This design was run with a modified .lib file in place of the original IHP SG13G2 PDK's. Gate delays, capacitances and power were changed (see the excerpt below), so these are not the results of the original IHP SG13G2. The PDK's .lef, .gds and wire RC files are unchanged.

File: config.mk
export PLATFORM = ihp-sg13g2
export DESIGN_NAME = ecg_axis_packetizer
export DESIGN_NICKNAME = d
export VERILOG_FILES = /design/src/rtl/ecg_axis_packetizer.sv
export SDC_FILE = /design/constraint.sdc
export NUM_CORES = 1
export LEC_CHECK = 0
export BUFFER_PORTS_ARGS = -buffer_cell sg13g2_buf_2
export CAP_MARGIN = 25
export CORE_MARGIN = 20
export CORE_UTILIZATION = 40
export CTS_BUF_LIST = sg13g2_buf_2 sg13g2_buf_4 sg13g2_buf_8
export CTS_CLUSTER_DIAMETER = 120
export DETAILED_ROUTE_END_ITERATION = 8
export GPL_ROUTABILITY_DRIVEN = 1
export GPL_TIMING_DRIVEN = 0
export LIB_FILES = /design/modified/sg13g2_stdcell_typ_1p20V_25C.lib
export PLACE_DENSITY_LB_ADDON = 0.08
export SLEW_MARGIN = 20
export SYNTH_ARGS = -nofsm -noshare
export SYNTH_HDL_FRONTEND = slang
export SYNTH_SLANG_ARGS = --single-unit
File: constraint.sdc
create_clock -name ACLK -period 1.8 [get_ports ACLK]
set_input_delay 0.18 -clock ACLK [delete_from_list [all_inputs] [get_ports ACLK]]
set_output_delay 0.18 -clock ACLK [all_outputs]
set_load 0.05 [all_outputs]
File: src/rtl/ecg_axis_packetizer.sv
// Drains the sample FIFO into fixed-length AXI4-Stream frames through a 2-entry skid buffer.
// Optional SEQ_HEADER_EN prepends a {16'hEC60, frame_cnt} header beat to every frame.
module ecg_axis_packetizer #(
    parameter int DATA_WIDTH = 32,
    parameter int FRAME_LEN  = 16
) (
    input  logic                  ACLK,
    input  logic                  ARESET,
    input  logic                  enable,
    input  logic                  fifo_empty,
    output logic                  fifo_rd_en,
    input  logic [DATA_WIDTH-1:0] fifo_dout,
    output logic [DATA_WIDTH-1:0] M_AXIS_TDATA,
    output logic                  M_AXIS_TVALID,
    input  logic                  M_AXIS_TREADY,
    output logic                  M_AXIS_TLAST,
    output logic                  busy,
    output logic [15:0]           frame_cnt
);

    localparam logic [15:0] LP_LEN  = 16'(FRAME_LEN);
    localparam logic [15:0] LP_LAST = 16'(FRAME_LEN - 1);

    typedef enum logic [1:0] {
        IDLE = 2'd0,
        DATA = 2'd1
`ifdef SEQ_HEADER_EN
        , HDR = 2'd2
`endif
    } state_t;

    state_t                r_state;
    logic [15:0]           r_issued;
    logic [15:0]           r_frame_cnt;
    logic                  r_inflight;
    logic                  r_inflight_last;
    logic [DATA_WIDTH-1:0] r_buf_data [0:1];
    logic                  r_buf_last [0:1];
    logic                  r_rd_ptr;
    logic                  r_wr_ptr;
    logic [1:0]            r_buf_cnt;

    logic                  w_pop;
    logic                  w_push;
    logic                  w_push_last;
    logic                  w_rd_en;
    logic [DATA_WIDTH-1:0] w_push_data;
    logic [2:0]            w_occ;

`ifdef SEQ_HEADER_EN
    logic [DATA_WIDTH-1:0] w_hdr;
    assign w_hdr = DATA_WIDTH'({16'hEC60, r_frame_cnt});
`endif

    always_comb begin
        w_pop       = (r_buf_cnt != 2'd0) && M_AXIS_TREADY;
        // A pop in this cycle frees its slot, which is what sustains one word per cycle.
        w_occ       = 3'(r_buf_cnt) + 3'(r_inflight) - 3'(w_pop);
        w_rd_en     = (r_state == DATA) && !fifo_empty && (w_occ < 3'd2) && (r_issued < LP_LEN);
        w_push      = r_inflight;
        w_push_data = fifo_dout;
        w_push_last = r_inflight_last;
`ifdef SEQ_HEADER_EN
        if (r_state == HDR && r_buf_cnt != 2'd2) begin
            w_push      = 1'b1;
            w_push_data = w_hdr;
            w_push_last = 1'b0;
        end
`endif
    end

    always_ff @(posedge ACLK) begin
        if (ARESET) begin
            r_state         <= IDLE;
            r_issued        <= '0;
            r_frame_cnt     <= '0;
            r_inflight      <= 1'b0;
            r_inflight_last <= 1'b0;
            r_rd_ptr        <= 1'b0;
            r_wr_ptr        <= 1'b0;
            r_buf_cnt       <= '0;
            for (int unsigned i = 0; i < 2; i++) begin
                r_buf_data[i] <= '0;
                r_buf_last[i] <= 1'b0;
            end
        end else begin
            r_inflight      <= w_rd_en;
            r_inflight_last <= w_rd_en && (r_issued == LP_LAST);
            if (w_push) begin
                r_buf_data[r_wr_ptr] <= w_push_data;
                r_buf_last[r_wr_ptr] <= w_push_last;
                r_wr_ptr             <= ~r_wr_ptr;
            end
            if (w_pop) begin
                r_rd_ptr <= ~r_rd_ptr;
            end
            r_buf_cnt <= r_buf_cnt + 2'(w_push) - 2'(w_pop);

            case (r_state)
                IDLE: begin
                    r_issued <= '0;
                    if (enable && !fifo_empty) begin
`ifdef SEQ_HEADER_EN
                        r_state <= HDR;
`else
                        r_state <= DATA;
`endif
                    end
                end
`ifdef SEQ_HEADER_EN
                HDR: begin
                    if (r_buf_cnt != 2'd2) begin
                        r_state <= DATA;
                    end
                end
`endif
                DATA: begin
                    if (w_rd_en) begin
                        r_issued <= r_issued + 16'd1;
                    end
                    if (w_pop && r_buf_last[r_rd_ptr]) begin
                        r_state     <= IDLE;
                        r_frame_cnt <= r_frame_cnt + 16'd1;
                    end
                end
                default: r_state <= IDLE;
            endcase
        end
    end

    assign fifo_rd_en    = w_rd_en;
    assign M_AXIS_TDATA  = r_buf_data[r_rd_ptr];
    assign M_AXIS_TLAST  = r_buf_last[r_rd_ptr];
    assign M_AXIS_TVALID = (r_buf_cnt != 2'd0);
    assign busy          = (r_state != IDLE);
    assign frame_cnt     = r_frame_cnt;

endmodule

File: ihp-sg13g2_excerpts/config.mk
# Excerpt of ihp-sg13g2/config.mk
# The design's config.mk overrides what is set with ?=.
export DONT_USE_CELLS += \
sg13g2_lgcp_1 \
sg13g2_sighold \
sg13g2_slgcp_1 \
sg13g2_dfrbp_2
export MIN_ROUTING_LAYER    ?= Metal2
export MAX_ROUTING_LAYER    ?= Metal5
File: ihp-sg13g2_excerpts/tech.lef
# Excerpt of ihp-sg13g2/lef/sg13g2_tech.lef
LAYER Metal2
  TYPE ROUTING ;
  DIRECTION VERTICAL ;
  PITCH 0.48 ;
  WIDTH 0.20 ;
END Metal2
LAYER Metal3
  TYPE ROUTING ;
  DIRECTION HORIZONTAL ;
  PITCH 0.42 ;
  WIDTH 0.20 ;
END Metal3
LAYER Metal4
  TYPE ROUTING ;
  DIRECTION VERTICAL ;
  PITCH 0.48 ;
  WIDTH 0.20 ;
END Metal4
LAYER Metal5
  TYPE ROUTING ;
  DIRECTION HORIZONTAL ;
  PITCH 0.42 ;
  WIDTH 0.20 ;
END Metal5
# Excerpt of ihp-sg13g2/lef/sg13g2_stdcell.lef
SITE CoreSite
  CLASS CORE ;
  SIZE 0.48 BY 3.78 ;
END CoreSite
File: ihp-sg13g2_excerpts/setRC.tcl
# Excerpt of ihp-sg13g2/setRC.tcl
# Resistance in kohm and capacitance in pF, per um of wire. Final timing uses extracted values instead.
set_layer_rc -layer Metal2 -resistance 2.53519E-03 -capacitance 1.69121E-04
set_layer_rc -layer Metal3 -resistance 1.54329E-03 -capacitance 1.82832E-04
set_layer_rc -layer Metal4 -resistance 6.31424E-04 -capacitance 1.66454E-04
set_layer_rc -layer Metal5 -resistance 6.84051E-04 -capacitance 8.57431E-05
set_wire_rc -signal -resistance 2.07259E-03 -capacitance 1.73072E-04
set_wire_rc -clock -resistance 2.48603E-03 -capacitance 1.44812E-04
File: ihp-sg13g2_excerpts/modified/cells.lib
/* modified .lib: these are not the original PDK's values */
/* Excerpt of the modified library that the flow read. Cells: for some kinds of gate, the type with
   the most total area after synthesis (run 1). Some cells of the worst setup path after synthesis
   (run 1) are included. Some of that path's arcs have their delay table, with only the index points
   near the path's slews and loads. Where several tables fit an arc's edges, the slowest sets its
   delay; tables that set no delay on this path are left out. The other tables are samples, cut to
   their first index points. Other cells, attributes and tables are omitted. */
/* /design/modified/sg13g2_stdcell_typ_1p20V_25C.lib (modified) */
library (sg13g2_stdcell_typ_1p20V_25C) {
  delay_model : table_lookup;
  capacitive_load_unit (1,pf);
  leakage_power_unit : "1pW";
  time_unit : "1ns";
  voltage_unit : "1V";
  input_threshold_pct_fall : 50;
  input_threshold_pct_rise : 50;
  nom_voltage : 1.2;
  output_threshold_pct_fall : 50;
  output_threshold_pct_rise : 50;
  slew_lower_threshold_pct_fall : 20;
  slew_lower_threshold_pct_rise : 20;
  slew_upper_threshold_pct_fall : 80;
  slew_upper_threshold_pct_rise : 80;
  power_lut_template (POWER_7x7ds1) {
    variable_1 : input_transition_time;
    variable_2 : total_output_net_capacitance;
  }
  lu_table_template (TIMING_DELAY_7x7ds1) {
    variable_1 : input_net_transition;
    variable_2 : total_output_net_capacitance;
  }
  power_lut_template (passive_POWER_7x1ds1) {
    variable_1 : input_transition_time;
  }
  cell (sg13g2_a22oi_1) {
    area : 10.8486;
    cell_leakage_power : 172.193;
    pin (Y) {
      direction : "output";
      function : "!((A1*A2)+(B1*B2))";
      max_capacitance : 0.3;
      timing () {
        related_pin : "A1";
        timing_sense : negative_unate;
        timing_type : combinational;
        cell_rise (TIMING_DELAY_7x7ds1) {
          index_1 ("0.0186, 0.0966, 0.174");
          index_2 ("0.001, 0.0234, 0.039");
          values ( \
            "0.0648904, 0.22266, 0.330889", \
            "0.0984336, 0.262627, 0.371304", \
            "0.118381, 0.295895, 0.405544" \
          );
        }
      }
    }
    pin (A1) {
      direction : "input";
      capacitance : 0.00347604;
    }
    pin (A2) {
      direction : "input";
      capacitance : 0.00346717;
    }
    pin (B1) {
      direction : "input";
      capacitance : 0.00340241;
    }
    pin (B2) {
      direction : "input";
      capacitance : 0.00337724;
    }
  }
  cell (sg13g2_and2_1) {
    area : 9.072;
    cell_leakage_power : 207.791;
    pin (X) {
      direction : "output";
      function : "(A*B)";
      max_capacitance : 0.3;
      timing () {
        related_pin : "A";
        timing_sense : positive_unate;
        timing_type : combinational;
        cell_rise (TIMING_DELAY_7x7ds1) {
          index_1 ("0.0186, 0.0966");
          index_2 ("0.001, 0.0234, 0.039");
          values ( \
            "0.0987833, 0.201272, 0.26639", \
            "0.146746, 0.250685, 0.315689" \
          );
        }
      }
    }
    pin (A) {
      direction : "input";
      capacitance : 0.00302565;
    }
    pin (B) {
      direction : "input";
      capacitance : 0.00301798;
    }
  }
  cell (sg13g2_buf_1) {
    area : 7.2576;
    cell_leakage_power : 196.364;
    pin (X) {
      direction : "output";
      function : "A";
      max_capacitance : 0.3;
      timing () {
        related_pin : "A";
        timing_sense : positive_unate;
        timing_type : combinational;
        cell_rise (TIMING_DELAY_7x7ds1) {
          index_1 ("0.0186, 0.0966, 0.174");
          index_2 ("0.001, 0.0234");
          values ( \
            "0.0467188, 0.108396", \
            "0.0779958, 0.140274", \
            "0.0975607, 0.160532" \
          );
        }
      }
    }
    pin (A) {
      direction : "input";
      capacitance : 0.00217285;
    }
  }
  cell (sg13g2_dfrbpq_1) {
    area : 48.9888;
    cell_leakage_power : 821.931;
    pin (Q) {
      direction : "output";
      function : "IQ";
      max_capacitance : 0.3;
      timing () {
        related_pin : "CLK";
        timing_sense : non_unate;
        timing_type : rising_edge;
        cell_rise (TIMING_DELAY_7x7ds1) {
          index_1 ("0.0186, 0.0966, 0.174");
          index_2 ("0.0648, 0.108");
          values ( \
            "0.528685, 0.716366", \
            "0.588194, 0.775999", \
            "0.62827, 0.816017" \
          );
        }
      }
    }
    pin (CLK) {
      direction : "input";
      capacitance : 0.00321283;
      internal_power () {
        rise_power (passive_POWER_7x1ds1) {
          index_1 ("0.0186, 0.0966, 0.174");
          values ( \
            "0.0130352, 0.0125794, 0.0126105" \
          );
        }
      }
    }
    pin (D) {
      direction : "input";
      capacitance : 0.00164676;
    }
    pin (RESET_B) {
      direction : "input";
      capacitance : 0.00590053;
    }
    ff (IQ,IQN) {
      clear : "RESET_B'";
      clocked_on : "CLK";
      next_state : "D";
    }
  }
  cell (sg13g2_inv_1) {
    area : 5.4432;
    cell_leakage_power : 66.1534;
    pin (Y) {
      direction : "output";
      function : "!(A)";
      max_capacitance : 0.3;
      timing () {
        related_pin : "A";
        timing_sense : negative_unate;
        timing_type : combinational;
        cell_rise (TIMING_DELAY_7x7ds1) {
          index_1 ("0.0186, 0.0966, 0.174");
          index_2 ("0.001, 0.0234, 0.039");
          values ( \
            "0.0329035, 0.135835, 0.205019", \
            "0.0637334, 0.203806, 0.275747", \
            "0.0791349, 0.257648, 0.337979" \
          );
        }
      }
    }
    pin (A) {
      direction : "input";
      capacitance : 0.00306817;
    }
  }
  cell (sg13g2_mux2_1) {
    area : 18.144;
    cell_leakage_power : 433.557;
    pin (X) {
      direction : "output";
      function : "(!S*A0)+(S*A1)";
      max_capacitance : 0.3;
      timing () {
        related_pin : "S";
        timing_sense : negative_unate;
        timing_type : combinational;
        when : "(A0 * !A1)";
        cell_fall (TIMING_DELAY_7x7ds1) {
          index_1 ("0.6408, 1.263, 2.5074");
          index_2 ("0.001, 0.0234");
          values ( \
            "0.418731, 0.521698", \
            "0.515171, 0.619259", \
            "0.644179, 0.750851" \
          );
        }
      }
      internal_power () {
        related_pin : "S";
        rise_power (POWER_7x7ds1) {
          index_1 ("0.0186, 0.0966");
          index_2 ("0.001, 0.0234, 0.039");
          values ( \
            "0.00653527, 0.00680931, 0.00682911", \
            "0.00646951, 0.00672965, 0.00677169" \
          );
        }
      }
    }
    pin (A0) {
      direction : "input";
      capacitance : 0.0040318;
    }
    pin (A1) {
      direction : "input";
      capacitance : 0.00418268;
    }
    pin (S) {
      direction : "input";
      capacitance : 0.00732295;
    }
  }
  cell (sg13g2_nand2b_1) {
    area : 9.072;
    cell_leakage_power : 223.795;
    pin (Y) {
      direction : "output";
      function : "!(!A_N*B)";
      max_capacitance : 0.3;
    }
    pin (A_N) {
      direction : "input";
      capacitance : 0.00320632;
    }
    pin (B) {
      direction : "input";
      capacitance : 0.00432628;
    }
  }
  cell (sg13g2_nand4_1) {
    area : 10.8864;
    pin (Y) {
      direction : "output";
      function : "!(A*B*C*D)";
      max_capacitance : 0.3;
      timing () {
        related_pin : "A";
        timing_sense : negative_unate;
        timing_type : combinational;
        cell_fall (TIMING_DELAY_7x7ds1) {
          index_1 ("0.3294, 0.6408");
          index_2 ("0.001, 0.0234");
          values ( \
            "0.113978, 0.322913", \
            "0.148352, 0.407946" \
          );
        }
      }
    }
    pin (A) {
      direction : "input";
      capacitance : 0.00410557;
    }
    pin (B) {
      direction : "input";
      capacitance : 0.00430479;
    }
    pin (C) {
      direction : "input";
      capacitance : 0.00433157;
    }
    pin (D) {
      direction : "input";
      capacitance : 0.00428906;
    }
  }
  cell (sg13g2_nor2_1) {
    area : 7.2576;
    cell_leakage_power : 82.0943;
    pin (Y) {
      direction : "output";
      function : "!(A+B)";
      max_capacitance : 0.3;
    }
    pin (A) {
      direction : "input";
      capacitance : 0.00304068;
    }
    pin (B) {
      direction : "input";
      capacitance : 0.00291906;
    }
  }
  cell (sg13g2_nor4_2) {
    area : 21.7728;
    pin (Y) {
      direction : "output";
      function : "!(A+B+C+D)";
      max_capacitance : 0.6;
      timing () {
        related_pin : "D";
        timing_sense : negative_unate;
        timing_type : combinational;
        cell_rise (TIMING_DELAY_7x7ds1) {
          index_1 ("0.174, 0.3294");
          index_2 ("0.0468, 0.078");
          values ( \
            "0.498902, 0.734163", \
            "0.571995, 0.808653" \
          );
        }
      }
    }
    pin (A) {
      direction : "input";
      capacitance : 0.00575888;
    }
    pin (B) {
      direction : "input";
      capacitance : 0.00571716;
    }
    pin (C) {
      direction : "input";
      capacitance : 0.00567206;
    }
    pin (D) {
      direction : "input";
      capacitance : 0.00553397;
    }
  }
  cell (sg13g2_o21ai_1) {
    area : 9.072;
    cell_leakage_power : 155.767;
    pin (Y) {
      direction : "output";
      function : "!((A1+A2)*B1)";
      max_capacitance : 0.3;
      timing () {
        related_pin : "A1";
        timing_sense : negative_unate;
        timing_type : combinational;
        cell_rise (TIMING_DELAY_7x7ds1) {
          index_1 ("0.0186, 0.0966, 0.174");
          index_2 ("0.001, 0.0234");
          values ( \
            "0.110957, 0.371221", \
            "0.158278, 0.425013", \
            "0.189047, 0.47105" \
          );
        }
      }
      internal_power () {
        related_pin : "B1";
        rise_power (POWER_7x7ds1) {
          index_1 ("0.0186, 0.0966, 0.174");
          index_2 ("0.001, 0.0234");
          values ( \
            "0.0017434, 0.00227209", \
            "0.00158552, 0.00202911", \
            "0.00173816, 0.0018802" \
          );
        }
      }
    }
    pin (A1) {
      direction : "input";
      capacitance : 0.00455159;
    }
    pin (A2) {
      direction : "input";
      capacitance : 0.00450981;
    }
    pin (B1) {
      direction : "input";
      capacitance : 0.004333;
    }
  }
  cell (sg13g2_or3_1) {
    area : 12.7008;
    cell_leakage_power : 160.938;
    pin (X) {
      direction : "output";
      function : "(A+B+C)";
      max_capacitance : 0.3;
      timing () {
        related_pin : "A";
        timing_sense : positive_unate;
        timing_type : combinational;
        cell_rise (TIMING_DELAY_7x7ds1) {
          index_1 ("0.0186, 0.0966, 0.174");
          index_2 ("0.001, 0.0234");
          values ( \
            "0.0748854, 0.153349", \
            "0.122313, 0.201233", \
            "0.154557, 0.234745" \
          );
        }
      }
    }
    pin (A) {
      direction : "input";
      capacitance : 0.00316496;
    }
    pin (B) {
      direction : "input";
      capacitance : 0.00308371;
    }
    pin (C) {
      direction : "input";
      capacitance : 0.00293176;
    }
  }
  cell (sg13g2_tiehi) {
    area : 7.2576;
    cell_leakage_power : 86.5185;
    pin (L_HI) {
      direction : "output";
      function : "1";
    }
  }
  cell (sg13g2_xnor2_1) {
    area : 14.5152;
    cell_leakage_power : 208.401;
    pin (Y) {
      direction : "output";
      function : "!(A^B)";
      max_capacitance : 0.3;
      timing () {
        related_pin : "A";
        timing_sense : non_unate;
        timing_type : combinational;
        cell_rise (TIMING_DELAY_7x7ds1) {
          index_1 ("0.0186, 0.0966");
          index_2 ("0.001, 0.0234, 0.039");
          values ( \
            "0.0516763, 0.177094, 0.26253", \
            "0.0778409, 0.207654, 0.293435" \
          );
        }
      }
    }
    pin (A) {
      direction : "input";
      capacitance : 0.0069148;
    }
    pin (B) {
      direction : "input";
      capacitance : 0.00625862;
    }
  }
}
# results with the modified .lib
# The excerpt's cells in the synthesized netlist (run 1)
[synth_cells_by_type]
columns = ["cell_type", "n", "total_area_um2"]
rows = [
  ["dfrbpq_1", 106, 5192.8],
  ["mux2_1", 42, 762.0],
  ["o21ai_1", 44, 399.2],
  ["a22oi_1", 33, 358.0],
  ["nand2b_1", 35, 317.5],
  ["inv_1", 45, 244.9],
  ["buf_1", 30, 217.7],
  ["nor2_1", 26, 188.7],
  ["and2_1", 17, 154.2],
  ["nor4_2", 3, 65.3],
  ["or3_1", 5, 63.5],
  ["nand4_1", 5, 54.4],
  ["xnor2_1", 3, 43.5],
  ["tiehi", 1, 7.3],
  ["other types (15)", 91, 845.5],
  ["total", 486, 8914.7],
]

# Slew, load and delay along the worst setup path after synthesis (run 1)
# Ideal clock, no wire load.
[synth_launch]
path_kind = "register -> register"
launch_clk_at_ns = 0.0000
[synth_arcs]
columns = ["cell_type", "arc", "edges", "input_slew_ns", "fanout", "output_load_pF", "arc_delay_ns", "out_arrival_ns"]
rows = [
  ["dfrbpq_1", "CLK to Q", "rise to rise", 0.0000, 6, 0.0673, 0.5252, 0.5252],
  ["nand4_1", "A to Y", "rise to fall", 0.4380, 4, 0.0142, 0.2596, 0.7848],
  ["nor4_2", "D to Y", "fall to rise", 0.2211, 3, 0.0597, 0.6184, 1.4032],
  ["mux2_1", "S to X", "rise to fall", 0.7020, 1, 0.0017, 0.4312, 1.8345],
]
[synth_path_end]
t_arrival_ns = 1.8345
required_ns = 1.5916
path_slack_ns = -0.2428

# results with the modified .lib
==> results of run 1 <==
-- cell usage after synthesis (5+ instances only) --
| master | number |
|---|---|
| a21oi_1 | 10 |
| a22oi_1 | 33 |
| and2_1 | 17 |
| buf_1 | 30 |
| dfrbpq_1 | 106 |
| inv_1 | 45 |
| mux2_1 | 42 |
| nand2_1 | 43 |
| nand2b_1 | 35 |
| nand4_1 | 5 |
| nor2_1 | 26 |
| nor2b_1 | 9 |
| nor3_1 | 6 |
| nor4_1 | 5 |
| o21ai_1 | 44 |
| or3_1 | 5 |
-- routing by layer --
metal   global-route usage [%]  up-vias  routed length [µm]
Metal4                       0        0                 207
Metal2                   17.07     1743                9537
Metal5                       0        -                   0
Metal1                       -     2110                   -
Metal3                   10.37       37                7619
-- kinds of logic (layout without fill, tap and decap cells) --
| group | after synthesis | after routing | share of synthesized area [%] |
|---|---|---|---|
| and+or+nand+nor | 167 | 167 | 16.95 |
| DFF | 106 | 106 | 58.25 |
| AOI/OAI and AO/OA | 87 | 87 | 9.511 |
| buffers and inverters | 76 | 227 | 5.455 |
| muxes | 43 | 43 | 8.772 |
| xor gates and xnor gates | 6 | 6 | 0.9769 |
| other | 1 | 106 | 0.08141 |
-- final cells by class --
cell class                 count  share of cell area (%)
tie                          106                   6.779
timing repair buffer         119                   9.225
buffer                        31                   2.126
clock buffer                  32                   5.020
multi-input combinational    303                   28.68
inverter                      45                   2.222
sequential                   106                   45.95
-- power groups by stage --
stage	Combinational, mW	Sequential [mW]	Clock (mW)
after floorplan	0.119	3.84	0
after global placement	0.190	3.84	0
after detailed placement	0.200	3.84	0
after CTS	0.201	3.80	1.56
after global routing	0.224	3.80	1.64
final	0.203	3.80	1.52
-- worst max path at each step --
stage                        endpoint  slack [ns]
floorplan                 r_issued[0]       -0.12
global placement    r_buf_data[1][25]       -0.05
detailed placement  r_buf_data[1][16]       -0.24
CTS                     frame_cnt[15]       0.009
global route            frame_cnt[14]        0.02
finish                  frame_cnt[14]        0.14
-- what timing repair did --
| action | 4_1_cts | 5_1_grt |
|---|---|---|
| hold endpoints to repair | 0 | 0 |
| setup buffers | 2 | 4 |
| gates resized for setup | 7 | 7 |
| setup endpoints to repair | 27 | 41 |
| pin swaps | 1 | 3 |
-- layout by cell type, fill, tap and decap left out, drive strengths merged, types with 10 or more instances in the layout --
master,n
inv,45
o21ai,44
a21oi,10
nor2,26
a22oi,33
buf,182
dfrbpq,106
mux2,43
tiehi,106
nand2b,35
nand2,43
and2,17
-- critical path, delay by kind of cell, from the launching register on --
kind | cells | cell delay, ns
flops | 1 | 0.35
buf+inv | 2 | 0.23
simple gates | 3 | 0.58
mux | 1 | 0.31
-- flip-flops by register name, indices dropped and copies added, names as in the netlist, named ones only --
register,flops
r_buf_data,64
r_wr_ptr,1
r_buf_last,2
r_rd_ptr,1
r_issued,16
r_inflight_last,1
r_inflight,1
r_state,1
r_buf_cnt,2
frame_cnt,16
-- stage by stage --
step	hold slack [ns]	setup WS [ns]	setup TNS [ns]	area (µm²)	std cells
after floorplan	0.3306	-0.1217	-0.1217	9711	591
after global placement	0.4025	-0.04613	-0.7771	10500	678
after detailed placement	0.4096	-0.2423	-4.705	10690	704
after CTS	0.1620	0.008779	0	11290	738
after global routing	0.1661	0.01915	0	11350	742
final	0.1780	0.1360	0	11350	742
==> key figures, run 1 <==
Run status
  – Failing checks: fanout limit
  – Status: finished, violations left

Critical path
  – CP endpoint kind: register
  – CP Data Required Time: 1.83 ns
  – Critical R2R Launch: frame_cnt[3]
  – Crit Path Class: reg2reg
  – Worst path max stage delay: 0.35 ns
  – WP data arrival: 1.69 ns
  – CP Max Fanout: 8
  – Crit path launch: frame_cnt[3]
  – Crit path launch type: register
  – Crit path cell chain: and3_2 > nand4_1 > buf_1 > buf_2 > nor4_2 > mux2_1
  – Worst R2R End: frame_cnt[14]
  – Cell at the slowest stage of the critical path: dfrbpq_2
  – Cells on worst reg2reg path: 6
  – R2R Setup Slk: 0.14 ns

Detailed routing
  – # DRC: 0
  – Vias per Instance: 5.243
  – Remaining antenna violation count after routing: 0
  – DR pass1 iterations: 4
  – Final wirelength: 17360 µm
  – Via Count: 3890
  – Iteration-0 DRC Markers: 136
  – Wire length per cell: 23.40 µm

Clock tree
  – Register clock-pin slew on the reported worst setup and hold paths: 0.03 ns
  – Max H-tree Level: 4
  – CTS tree: built
  – Worst-Skew Late Latency: 0.22 ns
  – Post-CTS Hold Fix Bufs: 0
  – Clock sinks: 106
  – Clock Tree Buf Depth: 2
  – Total CTS buffers: 17
  – Root Driver: buf_8

Placement
  – HPWL Detailed: 13440 µm
  – IO buf count: 87
  – RD Place Congestion: 0.5238

Layout
  – # fillers: 1239
  – Area of the multi-input gates: 3255 µm²
  – Share of cells above drive strength 1: 21.02%
  – Nets: 766
  – N_diodes: 0
  – Layout area overhead: 27.29%
  – Fin util: 53.10%
  – FF+latch area: 5215 µm²

Timing
  – Fin. max-slew vios: 0
  – Final hold violations: 0
  – Max-fanout violation count: 1
  – Tmin final: 1.664 ns
  – F_max: 601.0 MHz
  – Final Cycle Share: 92.45%
  – Final setup fails: 0
  – Unrepaired setup endpoints after global routing: false
  – Worst Clk Skew: 0.003330 ns
  – Max-slew headroom: 84.81%
  – Slew @ Worst Pin: 0.3809 ns

Worst hold path
  – Hold Startpoint: fifo_dout[20]
  – Worst hold path type: in2reg
  – Hold EP: r_buf_data[1][20]
  – WHS Path Cells: 3

Global route
  – GRT Total Usage: 6.669%
  – Vias in the first global route: 4173
  – Initial antenna violation count: 0
  – First-pass GRT wire length: 27420 µm
  – Largest net degree at the start of global routing: 17
  – Total gr overflow: 0

Floorplan
  – Die X: 189.3 µm
  – Die Area: 35830 µm²
  – IO Pins: 89
  – Area of the core: 21370 µm²
  – Initial Util: 41.71%
  – Rows: 38
  – Die Span Y: 189.3 µm
  – Tapcells: 0

Yosys
  – Cell area after synthesis: 8916 µm²
  – Synth warn: 1
  – Part of the Yosys area used for sequential elements: 58.25%
  – Area contributors post-synth: dfrbpq_1 (58%), mux2_1 (8.5%), o21ai_1 (4.5%)
  – Post-synth top flop: dfrbpq_1
  – Synthesis-stage register bit count: 106
  – Post-Syn Area per Cell: 18.35 µm²
  – Largest area contributor in the netlist: dfrbpq_1
  – Post-synth top area share: 58.25%
  – Distinct cells, synth: 29
  – Syn Inst Count: 486

Flow run
  – Maxcap violations: 0

Power
  – Worst vdd ir: 0.004457 V
  – Internal power: 4.744 mW
  – PnR Total Power: 5.524 mW
  – Leak: 1016 nW
  – Part of the power in combinational logic: 3.7%
  – Power per cell area: 486.8 nW/µm²
  – Switch Pwr: 0.7794 mW
  – Share of power burned in registers: 68.8%
  – Clk pwr share: 27.5%
  – Switch share: 14.11%
No activity file was read; power rests on OpenSTA's default activity.
==> run 2, diff against run 1 <==
--- a/config.mk
+++ b/config.mk
@@ -15,7 +15,7 @@
 export GPL_ROUTABILITY_DRIVEN = 1
 export GPL_TIMING_DRIVEN = 0
 export LIB_FILES = /design/modified/sg13g2_stdcell_typ_1p20V_25C.lib
-export PLACE_DENSITY_LB_ADDON = 0.08
+export PLACE_DENSITY = 0.72
 export SLEW_MARGIN = 20
 export SYNTH_ARGS = -nofsm -noshare
 export SYNTH_HDL_FRONTEND = slang
# results with the modified .lib
==> key figures, run 2 (synthesis results as in run 1) <==
Layout
  – Nets: 764 (was 766)
  – Share of cells above drive strength 1: 20.81% (was 21.02%)
  – Most frequent cells in the layout: tiehi (106), buf_2 (103), dfrbpq_1 (94), buf_1 (52), o21ai_1 (44) (was tiehi (106), buf_2 (106), dfrbpq_1 (94), buf_1 (51), o21ai_1 (44))
  – # fillers: 1194 (was 1239)
  – Max reg flops: 64 (unchanged)
  – Final Non-Filler Cells: 740 (was 742)
  – Most flop-heavy register: r_buf_data (unchanged)
  – Most common cell after layout, fill and taps aside: tiehi
  – Layout area overhead: 27.11% (was 27.29%)
  – Fin util: 53.02% (was 53.10%)
  – N_diodes: 0 (unchanged)

Floorplan
  – Initial Util: 41.71% (unchanged)
  – Die X: 189.3 µm (unchanged)
  – Die Area: 35830 µm² (unchanged)
  – Rows: 38 (unchanged)
  – Area of the core: 21370 µm² (unchanged)
  – IO Pins: 89 (unchanged)
  – Die Span Y: 189.3 µm (unchanged)
  – Tapcells: 0 (unchanged)

Power
  – Switch Pwr: 0.7787 mW (was 0.7794 mW)
  – Part of the power in combinational logic: 3.7% (about the same)
  – Power per cell area: 487.4 nW/µm² (was 486.8 nW/µm²)
  – Share of power burned in registers: 68.8% (about the same)
  – Clk pwr share: 27.5% (about the same)
  – PnR Total Power: 5.523 mW (was 5.524 mW)
  – Leak: 1033 nW (was 1016 nW)
  – Switch share: 14.10% (was 14.11%)
  – Internal power: 4.744 mW (about the same)
  – Worst vdd ir: 0.007159 V (was 0.004457 V)

Clock tree
  – Root Driver: buf_8 (unchanged)
  – Register clock-pin slew on the reported worst setup and hold paths: 0.03 ns (about the same)
  – Total CTS buffers: 17 (unchanged)
  – Clock sinks: 106 (unchanged)
  – Clock Tree Buf Depth: 2 (unchanged)
  – Max H-tree Level: 4 (unchanged)
  – Post-CTS Hold Fix Bufs: 0 (unchanged)
  – Worst-Skew Late Latency: 0.22 ns (about the same)
  – CTS tree: built (unchanged)

Timing
  – Max-slew headroom: 85.27% (was 84.81%)
  – Final setup fails: 0 (unchanged)
  – Max-fanout violation count: 1 (unchanged)
  – Final Cycle Share: 95.99% (was 92.45%)
  – Unrepaired setup endpoints after global routing: false (unchanged)
  – Setup TNS Final: 0 ns (unchanged)
  – Fin. max-slew vios: 0 (unchanged)
  – F_max: 578.8 MHz (was 601.0 MHz)
  – Tmin final: 1.728 ns (was 1.664 ns)
  – Worst setup margin: 0.07225 ns (was 0.1360 ns)
  – Worst Clk Skew: 0.003832 ns (was 0.003330 ns)
  – Final hold violations: 0 (unchanged)
  – Slew @ Worst Pin: 0.3693 ns (was 0.3809 ns)

Placement
  – HPWL Detailed: 14120 µm (was 13440 µm)
  – Cell count after placement: 704 (unchanged)
  – DP Worst Slack: -0.2928 ns (was -0.2423 ns)
  – IO buf count: 87 (unchanged)
  – RD Place Congestion: 0.5449 (was 0.5238)

Critical path
  – WP data arrival: 1.55 ns (was 1.69 ns)
  – Worst path max stage delay: 0.38 ns (was 0.35 ns)
  – Cell at the slowest stage of the critical path: mux2_1 (was dfrbpq_2)
  – CP top delay family: buffers and inverters (was simple AND/OR/NAND/NOR gates)
  – Crit path cell chain: buf_8 > buf_1 > buf_1 > mux2_1 > buf_2 (was and3_2 > nand4_1 > buf_1 > buf_2 > nor4_2 > mux2_1)
  – Crit path launch type: register (unchanged)
  – CP Max Fanout: 8 (unchanged)
  – Cells on worst reg2reg path: 6 (unchanged)
  – WP depth: 5 (was 6)
  – Most common cell on crit path: buf_1
  – CP endpoint kind: primary output (was register)
  – Crit Path Class: reg2out (was reg2reg)
  – CP Data Required Time: 1.62 ns (was 1.83 ns)
  – CP Buf/Inv Count: 4 (was 2)

Detailed routing
  – Via Count: 3930 (was 3890)
  – Wire length per cell: 24.21 µm (was 23.40 µm)
  – Remaining antenna violation count after routing: 0 (unchanged)
  – DR pass1 iterations: 4 (unchanged)
  – Vias per Instance: 5.311 (was 5.243)
  – Final wirelength: 17920 µm (was 17360 µm)
  – Iteration-0 DRC Markers: 119 (was 136)
  – # DRC: 0 (unchanged)

Global route
  – Vias in the first global route: 4234 (was 4173)
  – First-pass GRT wire length: 27910 µm (was 27420 µm)
  – Total gr overflow: 0 (unchanged)
  – Largest net degree at the start of global routing: 17 (unchanged)
  – Initial antenna violation count: 0 (unchanged)
  – GRT Total Usage: 6.791% (was 6.669%)

Run status
  – Status: finished, violations left (unchanged)
  – Failing checks: fanout limit (unchanged)

Flow run
  – Maxcap violations: 0 (unchanged)

Worst hold path
  – WHS Path Cells: 3 (unchanged)
  – Worst hold path type: in2reg (unchanged)
## run 2: layer usage
| metal | track usage, % | routed length [µm] |
|---|---|---|
| Metal2 | 17.10 | 9777 |
| Metal4 | 0.07436 | 277 |
| Metal3 | 10.71 | 7860 |
| Metal5 | 0 | 0 |
## run 2: layout make-up
| class | count | area, µm² | area share (%) |
|---|---|---|---|
| Clock buffer | 32 | 569.7 | 5.027 |
| Sequential cell | 106 | 5215 | 46.01 |
| Tie cell | 106 | 769.3 | 6.788 |
| Multi-Input combinational cell | 303 | 3259 | 28.75 |
| Inverter | 45 | 252.2 | 2.225 |
| Buffer | 31 | 241.3 | 2.129 |
| Timing Repair Buffer | 117 | 1027 | 9.062 |
## run 2: worst reg2reg max path, stage by stage, from the launching register on
cell,delay (ns)
dfrbpq_2,0.35
and3_2,0.27
nand4_1,0.11
buf_1,0.11
buf_2,0.13
nor4_2,0.22
mux2_1,0.31
## run 2: repair_timing
action,in CTS,in global routing
setup buffers,1,3
resized for setup,7,6
pin swaps,1,2
setup endpoints to repair,27,32
## run 2: power by group through the flow
stage	sequential, mW	combinational, mW	clock, mW
floorplan	3.84	0.119	0
global placement	3.84	0.188	0
detailed placement	3.84	0.199	0
CTS	3.80	0.200	1.55
global route	3.80	0.224	1.64
finish	3.80	0.204	1.52
## run 2: path summary, 6_finish.rpt
path / startpoint / endpoint / slack (ns)
setup / recovery: register / M_AXIS_TDATA[19] / 0.07
hold / removal: fifo_dout[5] / r_buf_data[1][5] / 0.18
setup reg to reg: frame_cnt[3] / frame_cnt[15] / 0.11
hold reg to reg: r_issued[7] / r_issued[7] / 0.44
## run 2: per-stage QoR
| step | cell area, µm² | hold slack [ns] |
|---|---|---|
| global route | 11330 | 0.1627 |
| CTS | 11290 | 0.1683 |
| finish | 11330 | 0.1842 |
| detailed placement | 10690 | 0.4104 |
| global placement | 10500 | 0.4042 |
| floorplan | 9711 | 0.3306 |
==> run 3, diff against run 2 <==
--- a/config.mk
+++ b/config.mk
@@ -5,17 +5,17 @@
 export SDC_FILE = /design/constraint.sdc
 export NUM_CORES = 1
 export LEC_CHECK = 0
-export BUFFER_PORTS_ARGS = -buffer_cell sg13g2_buf_2
 export CAP_MARGIN = 25
 export CORE_MARGIN = 20
 export CORE_UTILIZATION = 40
 export CTS_BUF_LIST = sg13g2_buf_2 sg13g2_buf_4 sg13g2_buf_8
 export CTS_CLUSTER_DIAMETER = 120
 export DETAILED_ROUTE_END_ITERATION = 8
+export DONT_BUFFER_PORTS = 1
 export GPL_ROUTABILITY_DRIVEN = 1
 export GPL_TIMING_DRIVEN = 0
 export LIB_FILES = /design/modified/sg13g2_stdcell_typ_1p20V_25C.lib
-export PLACE_DENSITY = 0.72
+export PLACE_DENSITY = 0.68
 export SLEW_MARGIN = 20
 export SYNTH_ARGS = -nofsm -noshare
 export SYNTH_HDL_FRONTEND = slang
# results with the modified .lib
==> key figures, run 3 (synthesis results as in run 1) <==
Run status
  – Status: finished, violations left (unchanged)
  – Failing checks: fanout limit, setup timing (was fanout limit)

Clock tree
  – Root Driver: buf_8 (unchanged)
  – Register clock-pin slew on the reported worst setup and hold paths: 0.03 ns (about the same)
  – CTS tree: built (unchanged)
  – Max H-tree Level: 4 (unchanged)
  – Clock sinks: 106 (unchanged)
  – Worst-Skew Late Latency: 0.22 ns (about the same)
  – Total CTS buffers: 17 (unchanged)
  – Clock Tree Buf Depth: 2 (unchanged)

Placement
  – IO buf count: 0 (was 87)
  – HPWL Detailed: 13540 µm (was 14120 µm)
  – RD Place Congestion: 0.5224 (was 0.5449)
  – Cell count after placement: 617 (was 704)

Timing
  – Setup TNS Final: -0.1990 ns (was 0 ns)
  – Slew @ Worst Pin: 0.7886 ns (was 0.3693 ns)
  – Tmin final: 1.981 ns (was 1.728 ns)
  – Max-slew headroom: 68.55% (was 85.27%)
  – Fin. max-slew vios: 0 (unchanged)
  – F_max: 504.7 MHz (was 578.8 MHz)
  – Final setup fails: 2 (was 0)
  – Max-fanout violation count: 1 (unchanged)
  – Worst setup margin: -0.1814 ns (was 0.07225 ns)
  – Final Cycle Share: 110.1% (was 95.99%)
  – Worst Clk Skew: 0.004016 ns (was 0.003832 ns)
  – Final hold violations: 0 (unchanged)
  – Unrepaired setup endpoints after global routing: true (was false)
  – Final hold slack: 0.1128 ns (was 0.1842 ns)

Layout
  – Layout area overhead: 19.37% (was 27.11%)
  – Area of the multi-input gates: 3320 µm² (was 3259 µm²)
  – Most common cell after layout, fill and taps aside: tiehi (unchanged)
  – FF+latch area: 5216 µm² (was 5215 µm²)
  – # fillers: 1231 (was 1194)
  – Most flop-heavy register: r_buf_data (unchanged)
  – Nets: 679 (was 764)
  – Share of cells above drive strength 1: 14.66% (was 20.81%)
  – Fin util: 49.80% (was 53.02%)
  – Final Non-Filler Cells: 655 (was 740)
  – Most frequent cells in the layout: tiehi (106), dfrbpq_1 (93), buf_1 (50), o21ai_1 (44) (was tiehi (106), buf_2 (103), dfrbpq_1 (94), buf_1 (52), o21ai_1 (44))
  – N_diodes: 0 (unchanged)
  – Max reg flops: 64 (unchanged)

Global route
  – GRT Total Usage: 6.564% (was 6.791%)
  – Vias in the first global route: 3849 (was 4234)
  – First-pass GRT wire length: 26650 µm (was 27910 µm)
  – Total gr overflow: 0 (unchanged)
  – Largest net degree at the start of global routing: 17 (unchanged)
  – Initial antenna violation count: 0 (unchanged)

Floorplan
  – Die Area: 35830 µm² (unchanged)
  – IO Pins: 89 (unchanged)
  – Rows: 38 (unchanged)
  – Area of the core: 21370 µm² (unchanged)
  – Die X: 189.3 µm (unchanged)
  – Tapcells: 0 (unchanged)
  – Initial Util: 41.71% (unchanged)
  – Die Span Y: 189.3 µm (unchanged)

Critical path
  – Cells on worst reg2reg path: 4 (was 6)
  – Critical R2R Launch: r_buf_cnt[1] (was frame_cnt[3])
  – Crit path launch type: register (unchanged)
  – WP data arrival: 2.00 ns (was 1.55 ns)
  – Crit path cell chain: inv_2 > a21oi_2 > nor4_2 > mux2_1 (was buf_8 > buf_1 > buf_1 > mux2_1 > buf_2)
  – CP Max Fanout: 6 (was 8)
  – CP Data Required Time: 1.82 ns (was 1.62 ns)
  – Crit Path Class: reg2reg (was reg2out)
  – CP endpoint kind: register (was primary output)
  – Worst R2R End: r_issued[0] (was frame_cnt[15])
  – Worst path max stage delay: 0.70 ns (was 0.38 ns)
  – Cell at the slowest stage of the critical path: nor4_2 (was mux2_1)
  – R2R Setup Slk: -0.18 ns (was 0.11 ns)

Power
  – Worst vdd ir: 0.003488 V (was 0.007159 V)
  – Power per cell area: 513.1 nW/µm² (was 487.4 nW/µm²)
  – PnR Total Power: 5.461 mW (was 5.523 mW)
  – Leak: 1080 nW (was 1033 nW)

Detailed routing
  – # DRC: 0 (unchanged)
  – Via Count: 3607 (was 3930)
  – Vias per Instance: 5.507 (was 5.311)
  – Remaining antenna violation count after routing: 0 (unchanged)
  – DR pass1 iterations: 4 (unchanged)
  – Wire length per cell: 26.33 µm (was 24.21 µm)
  – Iteration-0 DRC Markers: 161 (was 119)
  – Final wirelength: 17240 µm (was 17920 µm)

Worst hold path
  – WHS Path Cells: 2 (was 3)
  – Hold Startpoint: fifo_dout[19] (was fifo_dout[5])
  – Hold EP: r_buf_data[1][19] (was r_buf_data[1][5])
  – Worst hold path type: in2reg (unchanged)

Flow run
  – Maxcap violations: 0 (unchanged)
## run 3: cell type report
class / instances / area share (%)
sequential: 106 / 49.01
multi-input combinational: 303 / 31.20
tie: 106 / 7.228
clock buffer: 32 / 5.353
timing repair buffer: 32 / 2.540
inverter: 45 / 2.370
buffer: 31 / 2.301
## run 3: stage by stage
| stage | cell area [µm²] | setup WS, ns |
|---|---|---|
| detailed placement | 9899 | -0.3854 |
| floorplan | 9711 | -0.1217 |
| finish | 10640 | -0.1814 |
| global route | 10640 | -0.3294 |
| global placement | 9711 | -0.3431 |
| CTS | 10600 | -0.2357 |
## run 3: critical path: cells and delay by family (launching register included)
family | cells | cell delay (ns)
AOI/OAI and AO/OA | 1 | 0.15
buffers and inverters | 1 | 0.16
DFF | 1 | 0.33
muxes | 1 | 0.45
and+or+nand+nor | 1 | 0.70
## run 3: what timing repair did
item,CTS,global route
setup buffers,5,1
endpoints found under the hold margin,0,0
setup endpoints to repair,46,47
gates resized for setup,26,18
hold buffers,0,0
pin swaps,7,6
## run 3: worst max-delay path by stage
stage                  from     endpoint  slack [ns]  cells past startpoint
6_report       r_buf_cnt[1]  r_issued[0]       -0.18                      4
5_1_grt        r_issued[11]  r_issued[0]       -0.33                      4
4_1_cts          r_state[0]  r_issued[0]       -0.24                      3
3_5_place_dp     r_state[0]  r_issued[0]       -0.39                      3
3_3_place_gp   r_issued[11]  r_issued[0]       -0.34                      4
2_1_floorplan  r_issued[11]  r_issued[0]       -0.12                      4
## run 3: layer usage
| layer | vias to the layer above | wire [µm] | GRT usage, % |
|---|---|---|---|
| Metal4 | 7 | 100 | 0 |
| Metal2 | 1624 | 9542 | 16.38 |
| Metal3 | 38 | 7586 | 10.52 |
| Metal5 | - | 15 | 0 |
| Metal1 | 1938 | - | - |
## run 3: power breakdown
part           switching, mW  total, mW  internal (mW)
combinational          0.116      0.157         0.0405
clock                  0.613       1.50          0.886
sequential            0.0121       3.80           3.79
total                  0.742       5.46           4.72
